[src/rtl/daq_mode_arbiter.sv]
// Run-control arbiter: hands the Microroc slow-control path and the USB data
// path to one of NUM_MODES acquisition sources and sequences start/abort/drain.
module daq_mode_arbiter #(
  parameter  int NUM_MODES = 4,
  parameter  int DAC_W     = 10,
  parameter  int NUM_DAC   = 3,
  parameter  int CHN_W     = 7,
  parameter  int DATA_W    = 16,
  parameter  int TMO_W     = 24,
  localparam int MODE_W    = $clog2(NUM_MODES)
) (
  input  logic                              clk_i,
  input  logic                              reset_i,
  input  logic [MODE_W-1:0]                 mode_sel_i,
  input  logic                              run_start_i,
  input  logic                              run_stop_i,
  output logic [NUM_MODES-1:0]              src_start_o,
  input  logic [NUM_MODES-1:0]              src_done_i,
  input  logic [NUM_MODES*NUM_DAC*DAC_W-1:0] src_dac_i,
  input  logic [NUM_MODES*CHN_W-1:0]        src_ctest_i,
  input  logic [NUM_MODES-1:0]              src_sc_load_i,
  input  logic [NUM_MODES*DATA_W-1:0]       src_data_i,
  input  logic [NUM_MODES-1:0]              src_data_en_i,
  input  logic                              config_done_i,
  output logic [NUM_DAC*DAC_W-1:0]          out_dac_o,
  output logic [CHN_W-1:0]                  out_ctest_o,
  output logic                              out_sc_load_o,
  output logic [NUM_MODES-1:0]              src_config_done_o,
  input  logic                              usb_fifo_full_i,
  output logic [DATA_W-1:0]                 usb_data_o,
  output logic                              usb_data_en_o,
  input  logic                              data_transmit_done_i,
  output logic                              busy_o,
  output logic [MODE_W-1:0]                 active_mode_o,
  output logic                              run_done_o,
  output logic [2:0]                        err_flags_o,
  output logic [15:0]                       drop_count_o
);

  localparam int DACS_W = NUM_DAC * DAC_W;
  localparam logic [MODE_W:0] NM_L = (MODE_W+1)'(NUM_MODES);

  typedef enum logic [2:0] {S_IDLE, S_ARM, S_RUN, S_ABORT, S_DRAIN, S_DONE} state_e;

  state_e                 state_q, state_d;
  logic [MODE_W-1:0]      mode_q, mode_d;
  logic [TMO_W-1:0]       wdog_q, wdog_d;
  logic                   done_prev_q;
  logic [2:0]             err_q, err_d;
  logic [15:0]            drop_q, drop_d;
  logic [NUM_MODES-1:0]   start_q, start_d;
  logic [DACS_W-1:0]      dac_q, dac_d;
  logic [CHN_W-1:0]       ctest_q, ctest_d;
  logic                   scl_q, scl_d;
  logic [NUM_MODES-1:0]   cfg_q, cfg_d;
  logic [DATA_W-1:0]      udata_q, sdata;
  logic                   uen_q, uen_d;
  logic                   busy_q, run_done_q;

  logic [MODE_W-1:0]      sel;
  logic                   sen, sdone, data_st, drop_hit, expire, done_rise, start_en;

  // Source mux: owner while busy, the normal ACQ path (mode 0) while idle.
  always_comb begin
    sel     = (state_q == S_IDLE) ? '0 : mode_q;
    dac_d   = '0;
    ctest_d = '0;
    scl_d   = 1'b0;
    cfg_d   = '0;
    sdata   = '0;
    sen     = 1'b0;
    sdone   = 1'b0;
    for (int m = 0; m < NUM_MODES; m++) begin
      if (sel == MODE_W'(m)) begin
        dac_d    = src_dac_i[m*DACS_W +: DACS_W];
        ctest_d  = src_ctest_i[m*CHN_W +: CHN_W];
        scl_d    = src_sc_load_i[m];
        cfg_d[m] = config_done_i;
        sdata    = src_data_i[m*DATA_W +: DATA_W];
        sen      = src_data_en_i[m];
        sdone    = src_done_i[m];
      end
    end
  end

  always_comb begin
    state_d   = state_q;
    mode_d    = mode_q;
    err_d     = err_q;
    drop_d    = drop_q;
    data_st   = (state_q == S_RUN) || (state_q == S_ABORT) || (state_q == S_DRAIN);
    uen_d     = data_st & sen & ~usb_fifo_full_i;
    drop_hit  = data_st & sen & usb_fifo_full_i;
    expire    = &wdog_q;
    done_rise = sdone & ~done_prev_q;

    case (state_q)
      S_IDLE: begin
        if (run_start_i) begin
          if ({1'b0, mode_sel_i} < NM_L) begin
            mode_d  = mode_sel_i;
            err_d   = '0;
            drop_d  = '0;
            state_d = S_ARM;
          end else begin
            err_d[1] = 1'b1;
          end
        end
      end
      S_ARM: state_d = S_RUN;
      S_RUN: begin
        if (sdone) begin
          state_d = S_DRAIN;
        end else if (run_stop_i) begin
          state_d = S_ABORT;
        end else if (expire) begin
          state_d  = S_ABORT;
          err_d[2] = 1'b1;
        end
      end
      S_ABORT: begin
        if (done_rise) begin
          state_d = S_DRAIN;
        end else if (expire) begin
          state_d  = S_DRAIN;
          err_d[2] = 1'b1;
        end
      end
      S_DRAIN: if (data_transmit_done_i) state_d = S_DONE;
      S_DONE:  state_d = S_IDLE;
      default: state_d = S_IDLE;
    endcase

    if (drop_hit) begin
      err_d[0] = 1'b1;
      if (drop_q != 16'hFFFF) drop_d = drop_q + 16'd1;
    end

    if (((state_d != state_q) && ((state_d == S_RUN) || (state_d == S_ABORT))) || uen_d)
      wdog_d = '0;
    else if (!expire)
      wdog_d = wdog_q + TMO_W'(1);
    else
      wdog_d = wdog_q;

    // Start is dropped on the same edge the FSM leaves RUN.
    start_en = (state_q == S_ARM) || ((state_q == S_RUN) && (state_d == S_RUN));
    start_d  = '0;
    for (int m = 0; m < NUM_MODES; m++)
      start_d[m] = start_en && (mode_q == MODE_W'(m));
  end

  always_ff @(posedge clk_i) begin
    if (reset_i) begin
      state_q     <= S_IDLE;
      mode_q      <= '0;
      wdog_q      <= '0;
      done_prev_q <= 1'b0;
      err_q       <= '0;
      drop_q      <= '0;
      start_q     <= '0;
      dac_q       <= '0;
      ctest_q     <= '0;
      scl_q       <= 1'b0;
      cfg_q       <= '0;
      udata_q     <= '0;
      uen_q       <= 1'b0;
      busy_q      <= 1'b0;
      run_done_q  <= 1'b0;
    end else begin
      state_q     <= state_d;
      mode_q      <= mode_d;
      wdog_q      <= wdog_d;
      done_prev_q <= sdone;
      err_q       <= err_d;
      drop_q      <= drop_d;
      start_q     <= start_d;
      dac_q       <= dac_d;
      ctest_q     <= ctest_d;
      scl_q       <= scl_d;
      cfg_q       <= cfg_d;
      udata_q     <= sdata;
      uen_q       <= uen_d;
      busy_q      <= (state_d != S_IDLE);
      run_done_q  <= (state_d == S_DONE);
    end
  end

  assign src_start_o       = start_q;
  assign out_dac_o         = dac_q;
  assign out_ctest_o       = ctest_q;
  assign out_sc_load_o     = scl_q;
  assign src_config_done_o = cfg_q;
  assign usb_data_o        = udata_q;
  assign usb_data_en_o     = uen_q;
  assign busy_o            = busy_q;
  assign active_mode_o     = mode_q;
  assign run_done_o        = run_done_q;
  assign err_flags_o       = err_q;
  assign drop_count_o      = drop_q;

endmodule

[config.mk]
export PLATFORM = asap7
export DESIGN_NAME = daq_mode_arbiter
export DESIGN_NICKNAME = d
export VERILOG_FILES = /design/src/rtl/daq_mode_arbiter.sv
export SDC_FILE = /design/constraint.sdc
export NUM_CORES = 1
export LEC_CHECK = 0
export BUFFER_PORTS_ARGS = -buffer_cell BUFx2_ASAP7_75t_R
export CELL_PAD_IN_SITES_DETAIL_PLACEMENT = 0
export CELL_PAD_IN_SITES_GLOBAL_PLACEMENT = 1
export CORE_MARGIN = 2.5
export CORE_UTILIZATION = 38
export CORNER = BC
export CTS_CLUSTER_DIAMETER = 30
export DETAILED_ROUTE_END_ITERATION = 16
export PLACE_DENSITY = 0.92
export SYNTH_ARGS = -nofsm -noshare
export SYNTH_HDL_FRONTEND = slang
export SYNTH_SLANG_ARGS = --single-unit
[constraint.sdc]
# times in ps, capacitances in fF
create_clock -name clk_i -period 750 [get_ports clk_i]
set_clock_uncertainty 10 [all_clocks]
set_input_delay 150 -clock clk_i [delete_from_list [all_inputs] [get_ports clk_i]]
set_output_delay 150 -clock clk_i [all_outputs]
set_load 2 [all_outputs]
; ---- Yosys cells after proc, flatten, opt, wreduce, memory -nomap -nowiden
; Cells that the tools add are included.
[word_totals]
ff_bits = 113
input_bits = 233
out_inout_bits = 86
elab_cells = 122
[classes]
add_sub_neg = 2
n_eq_ne = 19
mux = 45
n_bitwise = 10
n_reduce_logical = 27
[ops]
columns = cell, n
row1 = $mux W16, 8
row2 = $mux W30, 4
row3 = $mux W7, 4
row4 = $add A24 B1 Y24 const B, 1
row5 = $mux W3, 8
row6 = $reduce_and A24 Y1, 1
row7 = $mux W1, 18
row8 = $add A16 B1 Y16 const B, 1
row9 = $ne A16 B16 Y1 const B, 1
row10 = $pmux W3 S5, 1
row11 = $eq A3 B2 Y1 const B, 4
row12 = $reduce_or A2 Y1, 5
row13 = $eq A2 B2 Y1 const B, 4
row14 = $ne A2 B2 Y1 const B, 4
row15 = $eq A3 B3 Y1 const B, 2
row16 = $logic_and A1 B1 Y1, 6
row17 = $not A1 Y1, 6
row18 = $reduce_bool A3 Y1, 2
row19 = $logic_or A1 B1 Y1, 5
row20 = $reduce_and A5 Y1, 1
row21 = $and A1 B1 Y1, 4
row22 = $eq A2 B1 Y1 const B, 2
row23 = $logic_not A2 Y1, 2
row24 = $reduce_and A2 Y1, 2
row25 = other kinds (6), 7

; ---- Logic depth before layout (Yosys ltp)
; Gate-level depths: netlist (run 1).
[logic_depth]
depth_word = 15
mapped_depth = 9
depth_no_buf = 7

; ---- Least setup slack after synthesis (run 1)
; OpenSTA, ideal clock, no wires.
[synth_path]
path_kind = input port to flip-flop
startpoint = input src_data_en_i[2]
endpoint = register drop_q[3], in the netlist drop_count_o[3]
setup_time_ps = 15.0
t_arrival_ps = 300.7
required_time_ps = 725.0
slack_ps = 424.3
stages = 8
n_path_buf = 1
path_cell_list = INVx1 > OR4x1 > AND4x2 > OR3x1 > BUFx2 > OR4x1 > XNOR2x2 > AND2x2
[synth_via]
elab_chain_len = 5
[synth_lines]
columns = element, line
row1 = "start, declared", 23  ; input logic [NUM_MODES-1:0] src_data_en_i,
row2 = $mux W1 (2 in a row), 74  ; if (sel == MODE_W'(m)) begin
row3 = $and A1 B1 Y1 (2 in a row), 93  ; drop_hit = data_st & sen & usb_fifo_full_i;
row4 = $mux W16, 134  ; if (drop_hit) begin
row5 = "end signal, assigned", 176  ; drop_q <= drop_d;
row6 = "end, declared", 50  ; logic [15:0] drop_q, drop_d;
; No other way between the ends.
; A chain may end at the register's enable or synchronous reset.

; ---- Worst setup path after layout (run 1)
[layout_path]
startpoint = register state_q[1]
endpoint = register wdog_q[22]
[layout_via]
elab_chain_len = 15
word_cells_on_any_way = 38
cone_classes = 10 x eq/ne / 17 x mux / 3 x bitwise / 8 x reduce/logical
[layout_lines]
columns = element, line
row1 = "start, declared", 45  ; state_e state_q, state_d;
row2 = "start signal, assigned", 171  ; state_q <= state_d;
row3 = $logic_not A3 Y1, "65, 97"
row4 = $mux W2, 65  ; sel = (state_q == S_IDLE) ? '0 : mode_q;
row5 = $logic_not A2 Y1, 74
row6 = $mux W1 (4 in a row), 74
row7 = $and A1 B1 Y1, 95  ; done_rise = sdone & ~done_prev_q;
row8 = $mux W3, 122  ; if (done_rise) begin
row9 = $pmux W3 S5, 97  ; case (state_q)
row10 = $eq A3 B2 Y1, 139  ; if (((state_d != state_q) && ((state_d == S_RUN) || (state_d == S_ABORT))) || uen_d)
row11 = $logic_or A1 B1 Y1, 139
row12 = $logic_and A1 B1 Y1, 139
row13 = $logic_or A1 B1 Y1 *, 139
row14 = $reduce_or A2 Y1 (no source line) *, n/a
row15 = "end signal, assigned", 173  ; wdog_q <= wdog_d;
row16 = "end, declared", 47  ; logic [TMO_W-1:0] wdog_q, wdog_d;
; Every way passes the cells marked *; elsewhere a longest branch is shown, timed or not.

==> results of run 1 <==
[critical path, delay by kind of cell (launching register included)]
| kind | cells | cell delay (ps) |
|---|---|---|
| AOI/OAI and AO/OA | 3 | 147 |
| DFF | 1 | 61 |
| buffers and inverters | 1 | 28 |
| and+or+nand+nor | 4 | 138 |
[state kept, by name, indices dropped and copies added, names as in the netlist, 2 cells and up]
| register | cells |
|---|---|
| out_ctest_o | 7 |
| out_dac_o | 30 |
| usb_data_o | 16 |
| src_config_done_o | 4 |
| active_mode_o | 2 |
| src_start_o | 4 |
| drop_count_o | 16 |
| wdog_q | 24 |
| state_q | 3 |
| err_flags_o | 2 |
[through the flow]
step                      hold WS, ps  utilization  std cells
after detailed placement         34.7        0.500       1014
after floorplan                  33.2            -        635
after global routing             36.2        0.531       1045
final                            34.9        0.531       1045
after global placement           33.9        0.500       1014
after CTS                        35.1        0.531       1045
[Yosys cell counts, types with 2 or more instances]
library cell / instances / area, µm²
XNOR2x2: 2 / 0.321
XOR2x2: 4 / 0.642
AO22x1: 55 / 7.22
OR4x1: 15 / 1.53
NAND2x1: 20 / 1.75
BUFx6f: 3 / 0.437
OR2x2: 9 / 0.787
OA211x2: 15 / 1.75
BUFx3: 2 / 0.175
AND2x2: 17 / 1.49
AO21x1: 5 / 0.437
OAI21x1: 13 / 1.52
NOR2x1: 15 / 1.31
BUFx2: 42 / 3.06
OR5x1: 6 / 0.700
AO32x1: 56 / 6.53
AND3x1: 33 / 2.89
NOR3x1: 2 / 0.321
INVx1: 101 / 4.42
DFFHQNx1: 113 / 33.0
INVx2: 2 / 0.117
OR3x1: 26 / 2.27
OA21x2: 64 / 6.53
[worst min path at each step]
stage,start,to,depth (start not counted)
finish,wdog_q[11]$_SDFFE_PP0N_,wdog_q[11]$_SDFFE_PP0N_,2
global route,wdog_q[11]$_SDFFE_PP0N_,wdog_q[11]$_SDFFE_PP0N_,2
CTS,wdog_q[11]$_SDFFE_PP0N_,wdog_q[11]$_SDFFE_PP0N_,2
detailed placement,wdog_q[11]$_SDFFE_PP0N_,wdog_q[11]$_SDFFE_PP0N_,2
global placement,wdog_q[11]$_SDFFE_PP0N_,wdog_q[11]$_SDFFE_PP0N_,2
floorplan,wdog_q[11]$_SDFFE_PP0N_,wdog_q[11]$_SDFFE_PP0N_,2
[per-layer routing]
| metal | part of all wire | wire (µm) | global-route usage |
|---|---|---|---|
| M7 | 0 | 0 | 0 |
| M6 | 0 | 0 | 0 |
| M5 | 0.098 | 280 | 0.0509 |
| M4 | 0.19 | 535 | 0.0658 |
| M3 | 0.38 | 1090 | 0.139 |
| M2 | 0.33 | 954 | 0.169 |
[logic make-up (layout without fill, tap and decap cells)]
family / after synthesis / after routing
other cells: 1 / 1
buf+inv: 151 / 455
xor+xnor: 6 / 6
simple gates: 150 / 150
compound gates: 214 / 214
flops: 113 / 113
[final cells by class]
| class | instances | share of cell area |
|---|---|---|
| clock buffers | 28 | 0.0564 |
| inverters | 103 | 0.0411 |
| clock inverters | 3 | 0.00198 |
| repair buffers | 321 | 0.213 |
| flip-flops and latches | 113 | 0.299 |
| multi-input cells | 370 | 0.361 |
| well taps | 106 | 0.0280 |
| tie cells | 1 | 0.000396 |
[power groups by stage]
stage	Clock (mW)	Sequential, mW	Combinational [mW]
after floorplan	0	0.269	0.123
after CTS	0.340	0.267	0.172
after global placement	0	0.273	0.171
after detailed placement	0	0.274	0.172
final	0.337	0.267	0.172
after global routing	0.348	0.268	0.180
==> metrics, run 1 <==
clock latency at the later pin of the worst-skew pair 62 ps; Area Growth Syn to Fin 36.0%; CTS buffer count 17; Detailed Route Iter0 Violations 138; Worst setup EP type flip-flop; XOR/XNOR Fraction of Synth Area 0.0119; Max-cap violations 0; Synth Flop Type DFFHQNx1; Simple-Gate Fraction of Synth Area 0.171; Req. time, crit path 796 ps; switching share of power 0.252; Die Width 19.6 µm; most common cell after layout, fill and taps aside BUFx2; crit-path cells NAND3x1, BUFx3, AND3x1, AO22x1, OR3x1, AND3x1, OA211x2, OA211x2; routed wire length 2860 µm; Rel. slew slack 0.153; Slew @ Worst Pin 271 ps; highest clock rate 2480 MHz; Root Driver BUFx4; Fin. Hold Viols 0; Sequential Power Share 0.344; fin area 110 µm²; H-Tree Level Count 4; worst hold path type flip-flop to flip-flop; slowest CP cell AND3x1; clock power share 0.434; critical path type flip-flop to flip-flop; FF+latch area 33.0 µm²; final setup fails 0; pwr dens 7040 nW/µm²; Initial Util 0.390; post-synthesis cell count 635; reg-to-reg setup timing slack 346 ps; compound-gate portion of the synthesized area 0.308; GRT Total Usage 0.0849; Synth Area per Inst 0.128 µm²; Yosys warnings 1; Logic pwr share 0.222; # diodes 0; R2R depth 8; core area 208 µm²; vias in the first global route 6685; slack of the critical path 346 ps; number of I/O port buffers 317; largest net degree at the start of global routing 63; outcome completed; Critical Path Start state_q[1]$_SDFF_PP0_; vias per cell 7.11; number of fill cells in the layout 1107; routability cong. 0.558; io pins 319; Nets 1160; post_cts resized 0; Residual DRC 0; CP Max Fanout 58; RR Startpoint state_q[1]$_SDFF_PP0_; fraction of layout cells with a size suffix above 1 0.503; WL per Instance 2.73 µm; crit path capture wdog_q[22]$_SDFFE_PP0N_; largest family of logic cells by synthesized area compound AO/OA/AOI/OAI gates; CP arrival 450 ps; most frequent cells in the layout BUFx2, DFFHQNx1, INVx1, OA21x2, AO32x1; total gr overflow 0; crit path time final 404 ps; placed instance area 104 µm²; crit start category flip-flop; post-synthesis adder-cell area fraction 0; synthesized area 81.2 µm²; NetSw 0.195 mW; post-synthesis cell type count 38; clk slew on worst S/H paths 10 ps; CTS tree built; DRT antenna net count 0; final setup TNS 0 ps; Leak 65.4 nW; Multi-input gate area 39.8 µm²; clk sinks 113; drt first pass iters 3; Mapped Nets 868; Post-Place Worst Slack 325 ps; FFs w/ async S/R, synth 0; Post-CTS Setup Inserts 0; Int Power 0.582 mW; reg2reg end wdog_q[22]$_SDFFE_PP0N_; first-pass GRT wire length 4040 µm; die area 385 µm²; die height 19.6 µm; clock buffer depth 2; fin. max-slew vios 0; VDD IR-drop max 2540 µV; final cycle utilization of the critical path 0.538; Final HPWL DP 2290 µm; #FFs+latches synth 113; Overall Power 0.777 mW; register area share after synthesis 0.406; # rows 53; RSZ-0062 raised after global routing false; Hold-fix buffers, CTS 0; crit-path max cell delay 91 ps; via count 7425
No activity file was read; power rests on OpenSTA's default activity.
==> run 2: changes to the inputs <==
--- a/config.mk
+++ b/config.mk
@@ -9,11 +9,11 @@
 export CELL_PAD_IN_SITES_DETAIL_PLACEMENT = 0
 export CELL_PAD_IN_SITES_GLOBAL_PLACEMENT = 1
 export CORE_MARGIN = 2.5
-export CORE_UTILIZATION = 38
+export CORE_UTILIZATION = 35
 export CORNER = BC
 export CTS_CLUSTER_DIAMETER = 30
 export DETAILED_ROUTE_END_ITERATION = 16
-export PLACE_DENSITY = 0.92
+export PLACE_DENSITY = 0.87
 export SYNTH_ARGS = -nofsm -noshare
 export SYNTH_HDL_FRONTEND = slang
 export SYNTH_SLANG_ARGS = --single-unit
==> constraint.sdc (replaced) <==
# times in ps, capacitances in fF
create_clock -name clk_i -period 406 [get_ports clk_i]
set_clock_uncertainty 10 [all_clocks]
set_input_delay 81.2 -clock clk_i [delete_from_list [all_inputs] [get_ports clk_i]]
set_output_delay 81.2 -clock clk_i [all_outputs]
set_load 2 [all_outputs]
==> run 2 against run 1 <==
  * Die area grew 6.4%
  * Core utilization shrank 4.1 points
  * Final cell count grew 0.77%
  * First-iteration DRC count grew 72%
  * Flip-flop and latch count is the same
==> metrics, run 2 (synthesized netlist as in run 1, its figures left out) <==
Max-cap violations 0 (unchanged); M4 routed WL 550 µm (+2.8%); CTS tree built; Slew @ Worst Pin 167 ps (-104 ps); pwr dens 12600 nW/µm² (+79%); vias in the first global route 6647 (-0.57%); RR Startpoint state_q[1]$_SDFF_PP0_; NetSw 0.362 mW (+85%); Worst setup EP type flip-flop; final cycle utilization of the critical path 0.730 (+0.192); Critical Path Start state_q[1]$_SDFF_PP0_; clk slew on worst S/H paths 10 ps (about the same); crit path time final 296 ps (-107 ps); Overall Power 1.39 mW (+79%); Nets 1163 (+0.26%); GRT Total Usage 0.0817 (-0.00320); wire length on M2 975 µm (+2.2%); Area Growth Syn to Fin 36.0% (about the same); Root Driver BUFx4; most frequent cells in the layout BUFx2, DFFHQNx1, INVx1, OA21x2, AO32x1; Fin. Hold Viols 0 (unchanged); die height 20.2 µm (+3.1%); Hold Slack 22.8 ps (-12.0 ps); Leak 65.3 nW (-0.16%); Initial Util 0.360 (-0.0303); DRT antenna net count 0 (unchanged); via count 7413 (-0.16%); RSZ-0062 raised after global routing false; Residual DRC 0 (unchanged); Int Power 1.03 mW (+77%); R2R depth 7 (-1); Post-CTS Setup Inserts 0 (unchanged); H-Tree Level Count 4 (unchanged); Rel. slew slack 0.479 (+0.325); number of I/O port buffers 317 (unchanged); switching share of power 0.260 (+0.00880); fraction of layout cells with a size suffix above 1 0.505 (+0.00211); clock buffer depth 2 (unchanged); io pins 319 (unchanged); highest clock rate 3370 MHz (+36%); die area 409 µm² (+6.4%); first-pass GRT wire length 4080 µm (+1.2%); # diodes 0 (unchanged); Sequential Power Share 0.354 (+0.010); worst hold path type input port to flip-flop; post_cts resized 0 (unchanged); Req. time, crit path 454 ps (-343 ps); number of fill cells in the layout 1179 (+6.5%); clock power share 0.420 (-0.014); largest net degree at the start of global routing 74 (+17%); post-layout util 0.490 (-0.0410); most common cell after layout, fill and taps aside BUFx2; total gr overflow 0 (unchanged); Post-Place Worst Slack 96.5 ps (-229 ps); CP Max Fanout 56 (-3.4%); clock latency at the later pin of the worst-skew pair 61 ps (about the same); worst hold path depth 2 (unchanged); number of flip-flops in the largest register 30 (unchanged); vias per cell 7.04 (-0.92%); # rows 55 (+3.8%); Hold-fix buffers, CTS 0 (unchanged); core area 225 µm² (+8.4%); VDD IR-drop max 3040 µV (+20%); routability cong. 0.554 (-0.77%); routed wire length 2900 µm (+1.5%); slack of the critical path 110 ps (-237 ps); crit start category flip-flop; critical path type flip-flop to flip-flop; clk sinks 113 (unchanged); Hold Startpoint config_done_i; Logic pwr share 0.226 (+0.004); final setup TNS 0 ps (unchanged); final setup fails 0 (unchanged); Die Width 20.2 µm (+3.1%); CP arrival 344 ps (-106 ps); reg-to-reg setup timing slack 110 ps (-237 ps); M3 routed WL 1070 µm (-1.8%); WL per Instance 2.75 µm (+0.70%); drt first pass iters 4 (+1); Final HPWL DP 2320 µm (+1.1%); fin. max-slew vios 0 (unchanged); CTS buffer count 17 (unchanged); outcome completed; Detailed Route Iter0 Violations 237 (+72%)
==> run 2: changes by cell type in the layout (fill, tap and decap cells not counted), sizes merged <==
cell / before / now
BUF: 349 / 352
INV: 106 / 107
==> run 2: final cells by class <==
| cell class | count | area, µm² | area share |
|---|---|---|---|
| Clock buffer | 28 | 5.76 | 0.0522 |
| Clock inverter | 4 | 0.292 | 0.00264 |
| Timing Repair Buffer | 324 | 23.8 | 0.215 |
| Multi-Input combinational cell | 370 | 39.8 | 0.361 |
| Tap cell | 110 | 3.21 | 0.0291 |
| Sequential cell | 113 | 33.0 | 0.298 |
| Tie cell | 1 | 0.0437 | 0.000396 |
| Inverter | 103 | 4.53 | 0.0411 |
==> run 2: worst paths after layout <==
path / to
setup / recovery: wdog_q[22]$_SDFFE_PP0N_
setup reg to reg: wdog_q[22]$_SDFFE_PP0N_
hold / removal: src_config_done_o[0]$_SDFF_PP0_
hold reg to reg: wdog_q[11]$_SDFFE_PP0N_
==> run 2: power by group through the flow <==
stage	Clock [mW]	Sequential, mW	Combinational, mW
5_1_grt	0.606	0.495	0.330
4_1_cts	0.589	0.493	0.316
2_1_floorplan	0	0.498	0.228
3_5_place_dp	0	0.505	0.315
6_report	0.584	0.493	0.315
3_3_place_gp	0	0.505	0.315
==> run 2: per-layer routing <==
layer,part of all wire,up-vias,track usage
M7,0,-,0
M5,0.11,2,0.0525
M4,0.19,178,0.0662
M3,0.37,619,0.129
M1,-,2874,-
M2,0.34,3740,0.162
M6,0,0,0
==> run 2: metrics by stage <==
stage | area (µm²) | instances
2_1_floorplan | 81.2 | 635
3_3_place_gp | 104 | 1021
3_5_place_dp | 104 | 1021
4_1_cts | 110 | 1053
5_1_grt | 110 | 1053
6_report | 110 | 1053
==> run 2: worst max-delay path: stages (launching register included) <==
cell,delay (ps)
DFFHQNx1,61
NAND3x1,16
BUFx3,31
AO32x1,44
OR3x1,24
AND3x1,12
OA211x2,44
OA211x2,44
